## config.mk

```make
export PLATFORM = ihp-sg13g2
export DESIGN_NAME = memory_arbiter
export DESIGN_NICKNAME = d
export VERILOG_FILES = /design/src/rtl/memory_arbiter.sv
export SDC_FILE = /design/constraint.sdc
export NUM_CORES = 1
export LEC_CHECK = 0
export BUFFER_PORTS_ARGS = -buffer_cell sg13g2_buf_2
export CAP_MARGIN = 20
export CORE_UTILIZATION = 34
export DETAILED_ROUTE_END_ITERATION = 16
export PLACE_DENSITY = 0.86
export SLEW_MARGIN = 10
export SYNTH_ARGS = -nofsm -noshare
export SYNTH_HDL_FRONTEND = slang
export SYNTH_SLANG_ARGS = --single-unit
```

## constraint.sdc

```tcl
create_clock -name CLK -period 1.1 [get_ports CLK]
set_input_delay 0.055 -clock CLK [delete_from_list [all_inputs] [get_ports CLK]]
set_output_delay 0.055 -clock CLK [all_outputs]
set_load 0.01 [all_outputs]
```

## src/rtl/memory_arbiter.sv

```systemverilog
// Two-core shared-memory arbiter: four cache ports onto one RAM port.
// Define MEMORY_ARBITER_RR_EN for round-robin between cores; default is fixed priority (core0 first).

package cpu_types_pkg;
    typedef logic [31:0] word_t;
    typedef enum logic [1:0] {
        FREE   = 2'b00,
        BUSY   = 2'b01,
        ACCESS = 2'b10,
        ERROR  = 2'b11
    } ramstate_t;
endpackage

// state  | meaning
// IDLE   | no owner; arbitrate among live requests, no RAM strobes
// ACCESS | owner registered; RAM strobes follow owner's live request
module memory_arbiter
    import cpu_types_pkg::word_t;
(
    input  logic       CLK,
    input  logic       RST,
    input  logic [1:0] iREN,
    input  logic [1:0] dREN,
    input  logic [1:0] dWEN,
    input  logic [1:0] dburst,
    input  word_t      iaddr0,
    input  word_t      iaddr1,
    input  word_t      daddr0,
    input  word_t      daddr1,
    input  word_t      dstore0,
    input  word_t      dstore1,
    input  word_t      ramload,
    input  logic [1:0] ramstate,
    output logic [1:0] iwait,
    output logic [1:0] dwait,
    output word_t      iload,
    output word_t      dload,
    output logic       ramREN,
    output logic       ramWEN,
    output word_t      ramaddr,
    output word_t      ramstore,
    output logic [2:0] owner
);

    typedef enum logic {IDLE, ACCESS} state_t;

    state_t     state, next_state;
    logic       own_core, own_isd, burst;
    logic       next_core, next_isd, next_burst;
`ifdef MEMORY_ARBITER_RR_EN
    logic       last_core, next_last;
`endif

    logic [1:0] req_d, req_any;
    logic       grant_core, own_req, done;

    assign req_d   = dREN | dWEN;
    assign req_any = req_d | iREN;
    assign own_req = own_isd ? req_d[own_core] : iREN[own_core];
    assign done    = (state == ACCESS) && own_req &&
                     ((ramstate == cpu_types_pkg::ACCESS) || (ramstate == cpu_types_pkg::ERROR));

    // Between-core choice; within a core the type is resolved when latching own_isd.
    always_comb begin
        grant_core = ~req_any[0];
`ifdef MEMORY_ARBITER_RR_EN
        if (req_any == 2'b11)
            grant_core = ~last_core;
`endif
    end

    always_ff @(posedge CLK) begin
        if (RST) begin
            state     <= IDLE;
            own_core  <= 1'b0;
            own_isd   <= 1'b0;
            burst     <= 1'b0;
`ifdef MEMORY_ARBITER_RR_EN
            last_core <= 1'b1;
`endif
        end else begin
            state     <= next_state;
            own_core  <= next_core;
            own_isd   <= next_isd;
            burst     <= next_burst;
`ifdef MEMORY_ARBITER_RR_EN
            last_core <= next_last;
`endif
        end
    end

    always_comb begin
        next_state = state;
        next_core  = own_core;
        next_isd   = own_isd;
        next_burst = burst;
`ifdef MEMORY_ARBITER_RR_EN
        next_last  = last_core;
`endif
        case (state)
            IDLE: begin
                if (|req_any) begin
                    next_state = ACCESS;
                    next_core  = grant_core;
                    next_isd   = req_d[grant_core];
                    next_burst = 1'b0;
                end
            end
            ACCESS: begin
                if (!own_req) begin
                    next_state = IDLE;
                    next_burst = 1'b0;
                end else if (done) begin
                    // Block transfers hold the bus for exactly one extra word.
                    if (own_isd && dburst[own_core] && !burst) begin
                        next_burst = 1'b1;
                    end else begin
                        next_state = IDLE;
                        next_burst = 1'b0;
`ifdef MEMORY_ARBITER_RR_EN
                        next_last  = own_core;
`endif
                    end
                end
            end
            default: next_state = IDLE;
        endcase
    end

    always_comb begin
        iwait    = 2'b11;
        dwait    = 2'b11;
        iload    = '0;
        dload    = '0;
        ramREN   = 1'b0;
        ramWEN   = 1'b0;
        ramaddr  = '0;
        ramstore = '0;
        owner    = 3'b000;
        if (state == ACCESS) begin
            owner = {1'b1, own_core, own_isd};
            if (own_isd) begin
                ramaddr  = own_core ? daddr1 : daddr0;
                ramstore = own_core ? dstore1 : dstore0;
                ramWEN   = dWEN[own_core];
                ramREN   = dREN[own_core] & ~dWEN[own_core];
            end else begin
                ramaddr  = own_core ? iaddr1 : iaddr0;
                ramREN   = iREN[own_core];
            end
            if (done) begin
                if (own_isd) begin
                    dwait[own_core] = 1'b0;
                    dload           = ramload;
                end else begin
                    iwait[own_core] = 1'b0;
                    iload           = ramload;
                end
            end
        end
    end

endmodule

```

==> Word-level counts from Yosys, hierarchy flattened <==
Index checks and enable logic that the tools add are counted.
{ "classes": {"n_lt_le_gt_ge": 3, "eq_ne": 4, "n_mux": 48, "n_bitwise": 7, "reduce_logical": 10} }
{ "op_table": {"columns": ["operator", "n"], "rows": [
  ["$mux 32", 13],
  ["$mux 1", 25],
  ["$mux 2", 6],
  ["$logic_and 1x1->1", 5],
  ["$eq 2x2->1 const B", 2],
  ["$lt 1x2->1 const B", 2],
  ["$or 2x2->2", 2],
  ["$pmux 1 s2", 2],
  ["$reduce_and 2->1", 2],
  ["$mux 3", 1],
  ["$ne 3x2->1 const B", 1],
  ["$not 1->1", 3],
  ["$ne 2x2->1 const B", 1],
  ["$not 2->2", 1],
  ["$reduce_or 2->1", 1],
  ["$and 1x1->1", 1],
  ["$demux 1 s1", 1],
  ["$ge 1x1->1 const B", 1],
  ["$logic_not 1->1", 1],
  ["$logic_or 1x1->1", 1]
]} }
{ "totals": {"register_bits": 4, "output_inout_bits": 137, "wordCells": 76} }

==> Longest topological paths before layout <==
Gate-level depths: netlist of the first run.
{ "logic_depth": {"word_depth": 9, "mapped_depth": 8, "mapped_depth_nobuf": 6} }

==> Least setup slack after synthesis of the first run <==
OpenSTA, ideal clock, no wires.
{ "synth_path": {"path_type": "register -> output", "from": "register own_core", "to": "output port dload[23]", "arrival_ps": 928, "required_ps": 1045, "slack_ps": 117, "stages_incl_launch_ff": 8, "n_path_buf": 3, "cell_sequence": "dfrbpq_1 > buf_8 > mux2_1 > o21ai_1 > nor3_2 > buf_8 > buf_16 > and2_1"} }
{ "synth_via": {"elab_chain_len": 7} }
{ "synth_lines": {"columns": ["element", "line_no", "text"], "rows": [
  ["from (decl)", "48", "logic own_core, own_isd, burst;"],
  ["from (signal assigned)", "83", "own_core <= next_core;"],
  ["$mux 1 (not written as such) (2 in a row)", "59", "assign own_req = own_isd ? req_d[own_core] : iREN[own_core];"],
  ["$mux 1 *", "59", null],
  ["$logic_and 1x1->1 * (2 in a row)", "60", "assign done = (state == ACCESS) && own_req &&"],
  ["$mux 32 *", "151", "if (done) begin"],
  ["$mux 32 *", "140", "if (state == ACCESS) begin"],
  ["to (decl)", "37", "output word_t dload,"]
]} }
Mark *: on every way between the ends. The rest lies on a longest branch, timed or not. The select of a mux whose other input is x is not followed.

==> Worst setup path in the final report of the first run <==
{ "layout_path": {"from": "register own_core", "to": "output port dload[28]"} }
Same word-level chain as after synthesis.

==> results_dict.tcl, run 1 <==
set metrics [dict create \
    period_share_pct 113.3 \
    crit_path_capture_type "output pin" \
    tightest_slew_margin_relative_to_the_limit_pct 92.96 \
    antennaDiodeCount 0 \
    rsz0062_at_grt "true" \
    global_route.peak_usage_layer "Metal2" \
    clkTransAtPathRegs_ns 0.03 \
    metal3_usage_pct 19.96 \
    shortest_clock_period_the_worst_path_allows_after_layout_ns 1.246 \
    ir_worst_vdd_uv 1953 \
    num_tap_cells 0 \
    drt-wirelength-per-cell_um 30.93 \
    finalCoreUtilization_pct 72.54 \
    global_route_usage_sum_pct 13.02 \
    wirelength_metal2_mm 11.90 \
    fp-row-count 28 \
    antenna_violating_nets_post_route 0 \
    grt_pass1_vias 3675 \
    worstSetupPathType "reg2out" \
    setup.worst_path.start "own_core" \
    crit_chain "mux2_1, o21ai_1, nor3_2, buf_2, buf_2, and2_1, buf_2" \
    cts_buffer_depth 2 \
    die_width_um 143.7 \
    starting_utilization_of_the_core_area_pct 35.13 \
    drt_pass1_iterations 4 \
    global_route.usage.metal4_pct 0.4298 \
    crit_end "dload[28]" \
    count_of_fill_cells_added_during_filler_insertion 546 \
    grt_start_max_net_pins 9 \
    logic_depth_of_the_worst_register_to_register_path 7 \
    final_cells 719 \
    post_synth_and_or_nand_nor_area_fraction_pct 41.03 \
    cts_sinks 4 \
    floorplan.core_area_um2 11430 \
    critPathRequiredTime_ns 1.04 \
    power_leakage_nw 290.3 \
    final_routed_wirelength_across_all_metal_layers_mm 22.24 \
    port-buffer-count 371 \
    cts_made_buffers 3 \
    hold-worst-slack_ns 0.04263 \
    clock_latency_on_the_worst_skew_pair_ns 0.15 \
    number_of_antenna_violations_at_the_first_check_in_global_routing 0 \
    synthDistinctLibCells 25 \
    synth_comb_area_leader "simple AND/OR/NAND/NOR gates" \
    grt_pass1_wl_mm 29.14 \
    finalHoldViolations 0 \
    run_status "finished, violations left" \
    slew_violations 0 \
    max_cap_violations 0 \
    finalSetupViolations 72 \
    timing.rr.end "burst" \
    path_type_of_the_worst_min_delay_path "in2reg" \
    wl_metal4_um 783 \
    yosysSeqAreaShare_pct 4.880 \
    placed_area_um2 7470 \
    fanout_violations 0 \
    max_stage_delay_ns 0.21 \
    syn-cell-area_um2 4015 \
    grt_overflow_total 0 \
    drive_gt1_share_pct 60.50 \
    detailroute.via_count 3743 \
    placed_cells 707 \
    violations "setup timing" \
    power_density_nw_per_um2 193.6 \
    io_pins 373 \
    synth_area_per_cell_um2 13.21 \
    floorplan.die_area_um2 20640 \
    critical_path.most_common_cell "buf_2" \
    synthXorXnorAreaFrac_pct 0 \
    reg2reg_setup_slack_ns 0 \
    place_congestion 0.6426 \
    skew_ns 0.0009023 \
    route.metal3.wl_mm 9.540 \
    synth.yosys.warnings 1 \
    nNetsFinal 957 \
    drt-initial-drc-count 196 \
    grt_util_metal2_pct 33.21 \
    place_worst_setup_slack_ns -0.04448 \
    max_clock_freq_mhz 802.5 \
    cts_root_buf "buf_4" \
    vias_per_cell 5.206 \
    multiplexer_share_of_the_synthesized_area_pct 32.17 \
    worst_r2r_startpoint "own_core" \
    tritoncts "built" \
    synthToLayoutAreaGrowth_pct 106.5 \
    postSynthRegisterBits 4 \
    critical-path-slowest-cell "dfrbpq_2" \
    worst_path_arrival_ns 1.19 \
    timing.critical_path.fanout_max 5 \
    ctsHtreeMaxLevel 1 \
    fp.dieH_um 143.7 \
    tightestPinTransition_ns 0.1766 \
    place.detailed.hpwl_mm 19.49 \
    setup_slack_ns -0.1462 \
    synthCells 304 \
    synth-compound-area-share_pct 9.082 \
    cp-start-kind "flop" \
    final_cell_area_excluding_filler_cells_um2 8292 \
    drc_errors 0 \
]
[power breakdown]
| group | internal (mW) | switching, mW |
|---|---|---|
| clock network | 0.0988 | 0.0377 |
| logic | 0.776 | 0.470 |
| registers | 0.210 | 0.0118 |
[per-layer routing]
metal | up-vias | part of all wire [%]
Metal1 | 1900 | -
Metal2 | 1697 | 53
Metal3 | 142 | 43
Metal4 | 4 | 3.5
Metal5 | - | 0.072
[flip-flops by register name (all words and copies together), names as in the netlist]
signal,cells
burst,1
own_core,1
own_isd,1
state,1
[worst min-delay path by stage]
stage / start / slack (ns) / cells past startpoint / endpoint
floorplan: RST / 0.11 / 1 / burst
global placement: RST / 0.21 / 2 / burst
detailed placement: RST / 0.21 / 2 / own_isd
CTS: RST / 0.04 / 2 / own_isd
global route: RST / 0.04 / 2 / burst
finish: RST / 0.04 / 2 / burst
[layout make-up]
| cell class | instances | area, µm² | share of cell area (%) |
|---|---|---|---|
| clock buffer | 3 | 43.55 | 0.5252 |
| multi-input combinational | 263 | 3313 | 39.96 |
| sequential | 4 | 199.6 | 2.407 |
| inverter | 3 | 18.14 | 0.2188 |
| timing repair buffer | 442 | 4688 | 56.54 |
| tie | 4 | 29.03 | 0.3501 |
[logic make-up after synthesis]
family / Yosys count
AOI/OAI and AO/OA: 40
other: 1
muxes: 36
DFF: 4
buffers and inverters: 36
and+or+nand+nor: 187
[worst max-delay path: cells and delay by family (launching register included)]
family	cells	cell delay (ns)
AND/OR/NAND/NOR	2	0.24
multiplexers	1	0.16
AO/OA/AOI/OAI	1	0.10
flip-flops	1	0.21
buffers and inverters	3	0.33
[per-stage QoR]
step / power (mW) / TNS (ns)
after floorplan: 0.7824 / 0
after global placement: 1.263 / -0.02935
after detailed placement: 1.305 / -0.4838
after CTS: 1.516 / -6.169
after global routing: 1.695 / -12.99
final: 1.605 / -6.932
[cells in the mapped netlist]
| library cell | n | share of area (%) |
|---|---|---|
| nand2_2 | 1 | 0.27 |
| inv_2 | 1 | 0.18 |
| buf_2 | 4 | 0.90 |
| dfrbpq_1 | 4 | 4.9 |
| mux4_1 | 32 | 30 |
| or4_1 | 1 | 0.36 |
| a22oi_1 | 1 | 0.27 |
| nand3_1 | 1 | 0.23 |
| o21ai_1 | 4 | 0.90 |
| nand2b_1 | 35 | 7.9 |
| nand3b_1 | 2 | 0.63 |
| buf_16 | 3 | 3.4 |
| mux2_1 | 4 | 1.8 |
| a21oi_1 | 35 | 7.9 |
| and2_1 | 99 | 22 |
| buf_8 | 7 | 4.1 |
| buf_1 | 17 | 3.1 |
| nor2b_1 | 1 | 0.23 |
| nor2_1 | 7 | 1.3 |
| tiehi | 1 | 0.18 |
| nor3_1 | 2 | 0.45 |
| inv_1 | 2 | 0.27 |
| nor3_2 | 2 | 0.81 |
| nand2_1 | 36 | 6.5 |
| buf_4 | 2 | 0.72 |
[layout by cell type (no fill, tap or decap), types with 13 or more instances in the layout]
cell type | Yosys | layout
mux4_1 | 32 | 32
buf_8 | 7 | 15
buf_16 | 3 | 13
nand2b_1 | 35 | 35
nand2_1 | 36 | 35
a21oi_1 | 35 | 34
buf_1 | 17 | 18
buf_2 | 4 | 392
and2_1 | 99 | 99
[timing repair]
item | in CTS | in global routing
pin swaps | 20 | 34
setup buffers | 8 | 5
gates resized for setup | 44 | 37
hold buffers | 0 | 0
setup endpoints to repair | 127 | 131
Power figures use the tool's default switching activity.
==> inputs of run 2 (changes only) <==
==> constraint.sdc (replaced) <==
create_clock -name CLK -period 1.1 [get_ports CLK]
set_input_delay 0.165 -clock CLK [delete_from_list [all_inputs] [get_ports CLK]]
set_output_delay 0.165 -clock CLK [all_outputs]
set_load 0.01 [all_outputs]
==> run 2 against run 1 <==
The flow still finishes with violations (setup timing). Non-clock buffer count rose by 2. Flip-flop and latch count unchanged. Via count rose by 0.29%. Critical path depth stayed put. Clock power about the same. Total power rose by 1.2%. Combinational power about the same. Fmax fell by 3.3%. Critical endpoint is now ramaddr[23].
==> results_dict.tcl, run 2 (same netlist as run 1, synthesis figures left out) <==
set metrics [dict create \
    starting_utilization_of_the_core_area_pct 35.13 \
    crit_path_capture_type "output pin" \
    tightest_slew_margin_relative_to_the_limit_pct 93.30 \
    final_routed_wirelength_across_all_metal_layers_mm 22.03 \
    place.detailed.hpwl_mm 19.12 \
    critical_path.most_common_cell "buf_16" \
    internal_power_mw 1.108 \
    critical-path-slowest-cell "dfrbpq_2" \
    num_tap_cells 0 \
    final_cell_area_excluding_filler_cells_um2 8339 \
    cp-start-kind "flop" \
    detailroute.via_count 3754 \
    drt-wirelength-per-cell_um 30.55 \
    rsz0062_at_grt "true" \
    fp-row-count 28 \
    cts_hold_buffers 0 \
    io_pins 373 \
    placed_area_um2 7519 \
    switching_share_pct 31.75 \
    violations "setup timing" \
    power_leakage_nw 283.7 \
    finalHoldViolations 0 \
    drt_pass1_iterations 4 \
    worst_path_arrival_ns 1.12 \
    max_clock_freq_mhz 775.9 \
    period_share_pct 117.2 \
    report.power.total_mw 1.624 \
    synthToLayoutAreaGrowth_pct 107.7 \
    die_width_um 143.7 \
    clkTransAtPathRegs_ns 0.03 \
    drt-initial-drc-count 285 \
    run_status "finished, violations left" \
    cts_made_buffers 3 \
    nNetsFinal 959 \
    clock_latency_on_the_worst_skew_pair_ns 0.15 \
    vias_per_cell 5.207 \
    grt_start_max_net_pins 9 \
    timing.critical_path.fanout_max 7 \
    shortest_clock_period_the_worst_path_allows_after_layout_ns 1.289 \
    fp.dieH_um 143.7 \
    combinationalPowerShare_pct 78.2 \
    worstSetupPathType "reg2out" \
    drive_gt1_share_pct 62.14 \
    power_switching_uw 515.7 \
    global_route_usage_sum_pct 13.12 \
    critPathRequiredTime_ns 0.94 \
    setup_slack_ns -0.1888 \
    power_density_nw_per_um2 194.8 \
    skew_ns 0.001116 \
    max_stage_delay_ns 0.21 \
    path_type_of_the_worst_min_delay_path "in2reg" \
    grt_pass1_wl_mm 29.46 \
    port-buffer-count 371 \
    antenna_violating_nets_post_route 0 \
    ctsHtreeMaxLevel 1 \
    grt_pass1_vias 3718 \
    antennaDiodeCount 0 \
    place_worst_setup_slack_ns -0.1397 \
    place_congestion 0.6176 \
    cts_sinks 4 \
    cts_root_buf "buf_4" \
    finalSetupViolations 123 \
    crit_chain "buf_1, buf_16, buf_16, buf_16, mux4_1, and2_1, buf_2" \
    grt_overflow_total 0 \
    tightestPinTransition_ns 0.1680 \
    drc_errors 0 \
    most-common-layout-cells "buf_2, and2_1, nand2_1" \
    floorplan.die_area_um2 20640 \
    cts_buffer_depth 2 \
    power_frac_clock_pct 8.2 \
    sequentialPowerShare_pct 13.5 \
    ir_worst_vdd_uv 2066 \
    number_of_antenna_violations_at_the_first_check_in_global_routing 0 \
    floorplan.core_area_um2 11430 \
    max_cap_violations 0 \
    tritoncts "built" \
    slew_violations 0 \
    final_common_cell "buf_2" \
    fanout_violations 0 \
]
run 2: changes by cell type in the layout (fill, tap and decap cells not counted), moves of 3 or more:
| cell | previous run | this run |
|---|---|---|
| buf_4 | 7 | 12 |
| buf_2 | 392 | 389 |
| buf_8 | 15 | 19 |
| buf_16 | 13 | 10 |
| a21oi_2 | 1 | 9 |
| a21oi_1 | 34 | 26 |
run 2: stage by stage:
step	hold slack (ns)	setup TNS, ns	std cells	util [%]
after global routing	0.1605	-24.13	721	72.95
final	0.1518	-16.22	721	72.95
after CTS	0.1501	-18.03	723	71.73
after global placement	0.2918	-4.803	710	65.78
after detailed placement	0.3074	-7.187	710	65.78
after floorplan	0.2177	0	307	-
run 2: critical path, delay by kind of cell (launching register included):
family                 cells  cell delay (ns)
muxes                      1             0.21
and+or+nand+nor            1             0.08
buffers and inverters      5             0.48
DFF                        1             0.21
run 2: power by group through the flow:
stage | Combinational [mW] | Sequential (mW) | Clock (mW)
4_1_cts | 1.23 | 0.218 | 0.140
3_3_place_gp | 1.05 | 0.219 | 0
2_1_floorplan | 0.570 | 0.213 | 0
3_5_place_dp | 1.08 | 0.219 | 0
6_report | 1.27 | 0.220 | 0.134
5_1_grt | 1.35 | 0.222 | 0.145
run 2: path summary, 6_finish.rpt:
| path | start | end | slack, ns | cells past startpoint |
|---|---|---|---|---|
| setup / recovery | own_core | ramaddr[23] | -0.19 | 7 |
| hold / removal | RST | own_isd | 0.15 | 2 |
| setup reg to reg | own_core | burst | 0.02 | 6 |
| hold reg to reg | burst | burst | 0.31 | 2 |
run 2: what timing repair did:
item,CTS,global route
pin swaps,41,14
endpoints found under the hold margin,0,0
setup endpoints to repair,135,136
gates resized for setup,69,25
setup buffers,14,3
run 2: layout make-up:
| cell class | instances | area [µm²] |
|---|---|---|
| Multi-Input combinational cell | 263 | 3362 |
| Fill cell | 563 | 3092 |
| Clock buffer | 3 | 43.55 |
| Inverter | 3 | 18.14 |
| Tie cell | 4 | 29.03 |
| Timing Repair Buffer | 444 | 4685 |
| Sequential cell | 4 | 201.4 |
run 2: metal layers:
metal / part of all wire, % / track usage, % / wire length [µm] / vias up
Metal3: 42 / 19.65 / 9345 / 140
Metal1: - / - / - / 1902
Metal4: 3.6 / 0.3167 / 796 / 0
Metal5: 0 / 0 / 0 / -
Metal2: 54 / 34.20 / 11880 / 1712
==> inputs of run 3 (changes only) <==
--- a/config.mk
+++ b/config.mk
@@ -7,9 +7,10 @@
 export LEC_CHECK = 0
 export BUFFER_PORTS_ARGS = -buffer_cell sg13g2_buf_2
 export CAP_MARGIN = 20
-export CORE_UTILIZATION = 34
+export CORE_UTILIZATION = 37
 export DETAILED_ROUTE_END_ITERATION = 16
-export PLACE_DENSITY = 0.86
+export PLACE_DENSITY = 0.92
+export SETUP_SLACK_MARGIN = 0.15
 export SLEW_MARGIN = 10
 export SYNTH_ARGS = -nofsm -noshare
 export SYNTH_HDL_FRONTEND = slang
==> constraint.sdc (replaced) <==
create_clock -name CLK -period 1.5 [get_ports CLK]
set_input_delay 0.225 -clock CLK [delete_from_list [all_inputs] [get_ports CLK]]
set_output_delay 0.225 -clock CLK [all_outputs]
set_load 0.01 [all_outputs]
==> run 3 against run 2 <==
The flow now finishes without violations. Utilization is 2.0 points higher. Final area decreased by 4.9%. Register-to-register slack gained 0.09 ns. Critical path depth is 1 higher. Sequential power fell by 27%. Global-route usage is 0.35 points higher. Sequential share of layout area grew 0.079 points. Total power decreased by 32%. Via count shrank 2.5%. Clock skew is 0.00075 ns lower. Die area down 6.2%.
==> results_dict.tcl, run 3 (same netlist as run 1, synthesis figures left out) <==
set metrics [dict create \
    period_share_pct 97.93 \
    global_route.peak_usage_layer "Metal2" \
    drt-initial-drc-count 198 \
    worst_r2r_startpoint "own_core" \
    setup_slack_ns 0.03101 \
    floorplan.core_area_um2 10580 \
    ir_worst_vdd_uv 1045 \
    tightestPinTransition_ns 0.1700 \
    detailroute.via_count 3659 \
    reg2reg_setup_slack_ns 0.11 \
    grt_pass1_vias 3546 \
    tightest_slew_margin_relative_to_the_limit_pct 93.22 \
    place_worst_setup_slack_ns -0.004491 \
    worstHoldStart "RST" \
    global_route_usage_sum_pct 13.47 \
    cts_made_buffers 3 \
    ff_latch_area_um2 197.8 \
    max_clock_freq_mhz 680.7 \
    grt_overflow_total 0 \
    grt_pass1_wl_mm 28.43 \
    final_routed_wirelength_across_all_metal_layers_mm 21.15 \
    count_of_fill_cells_added_during_filler_insertion 499 \
    tritoncts "built" \
    final_cells 715 \
    fp.dieH_um 139.2 \
    whs_path_depth 2 \
    most-common-layout-cells "buf_2, and2_1, nand2b_1" \
    finalHoldViolations 0 \
    drt-wirelength-per-cell_um 29.58 \
    finalSetupViolations 0 \
    clkTransAtPathRegs_ns 0.03 \
    shortest_clock_period_the_worst_path_allows_after_layout_ns 1.469 \
    antenna_violating_nets_post_route 0 \
    num_tap_cells 0 \
    power_leakage_nw 249.5 \
    place.detailed.hpwl_mm 18.87 \
    floorplan.die_area_um2 19370 \
    metal3_usage_pct 20.84 \
    ctsHtreeMaxLevel 1 \
    antennaDiodeCount 0 \
    clock_latency_on_the_worst_skew_pair_ns 0.15 \
    worst_path_arrival_ns 1.24 \
    slew_violations 0 \
    grt_util_metal2_pct 34.61 \
    port-buffer-count 371 \
    number_of_antenna_violations_at_the_first_check_in_global_routing 0 \
    finalCoreUtilization_pct 74.95 \
    worstSetupPathType "reg2out" \
    nNetsFinal 953 \
    drt_pass1_iterations 4 \
    place_congestion 0.6291 \
    crit_path_capture_type "output pin" \
    die_width_um 139.2 \
    cp-start-kind "flop" \
    min_delay_worst_endpoint "burst" \
    synthToLayoutAreaGrowth_pct 97.51 \
    run_status "finished clean" \
    max_cap_violations 0 \
    placed_cells 697 \
    fanout_violations 0 \
    drive_gt1_share_pct 58.60 \
    global_route.usage.metal4_pct 0.1447 \
    power_density_nw_per_um2 138.7 \
    fp-row-count 27 \
    cts_root_buf "buf_4" \
    cts_sinks 4 \
    skew_ns 0.0003659 \
    logic_depth_of_the_worst_register_to_register_path 11 \
    drc_errors 0 \
    multi_input_comb_area_um2 3317 \
    grt_start_max_net_pins 9 \
    io_pins 373 \
    critPathRequiredTime_ns 1.27 \
    timing.critical_path.fanout_max 6 \
    cts_buffer_depth 2 \
    vias_per_cell 5.117 \
    rsz0062_at_grt "true" \
    path_type_of_the_worst_min_delay_path "in2reg" \
    timing.rr.end "burst" \
    final_common_cell "buf_2" \
    starting_utilization_of_the_core_area_pct 37.95 \
    report.power.total_mw 1.100 \
]
==> run 3: how the worst max path moves through the flow <==
stage / slack (ns) / to / cells past startpoint / startpoint
4_1_cts: 0.1 / ramREN / 10 / own_core
6_report: 0.03 / iload[10] / 8 / own_core
5_1_grt: -0.03 / ramREN / 10 / own_core
3_3_place_gp: 0.02 / ramaddr[25] / 5 / own_core
3_5_place_dp: -0.004 / ramaddr[19] / 5 / own_core
2_1_floorplan: 0.35 / dload[23] / 7 / own_core
==> run 3: metal layers <==
metal,up-vias,routed length (µm)
Metal1,1890,-
Metal2,1660,11420
Metal3,109,9219
Metal4,0,514
Metal5,-,0
==> run 3: what timing repair did <==
action / 4_1_cts / 5_1_grt
resized for setup: 38 / 31
pin swaps: 10 / 51
gates cloned: 0 / 0
setup endpoints to repair: 116 / 115
setup buffers: 13 / 2
hold buffers: 0 / 0
==> run 3: through the flow <==
step                      instance area (µm²)  setup TNS (ns)  hold slack [ns]
final                                    7931               0           0.2088
after global routing                     7931        -0.08677           0.2158
after CTS                                7599               0           0.2069
after detailed placement                 7328       -0.004491           0.3021
after global placement                   7328               0           0.2988
after floorplan                          4037               0           0.2763
==> run 3: report_power, final <==
group	internal, mW	switching (mW)
Combinational	0.512	0.326
Clock	0.0725	0.0291
Sequential	0.153	0.00684
==> run 3: critical path, cell delays in order (launching register included) <==
cell and delay, ns:
dfrbpq_2 0.21, mux2_1 0.14, nand3_1 0.12, nor3_2 0.16, buf_2 0.15, buf_8 0.08, buf_8 0.07, and2_1 0.08
buf_2 0.08
==> run 3: layout make-up <==
type | count | area share [%]
repair buffers | 438 | 54.54
multi-input cells | 263 | 41.82
flip-flops and latches | 4 | 2.494
clock buffers | 3 | 0.5491
tie cells | 4 | 0.3660
inverters | 3 | 0.2288
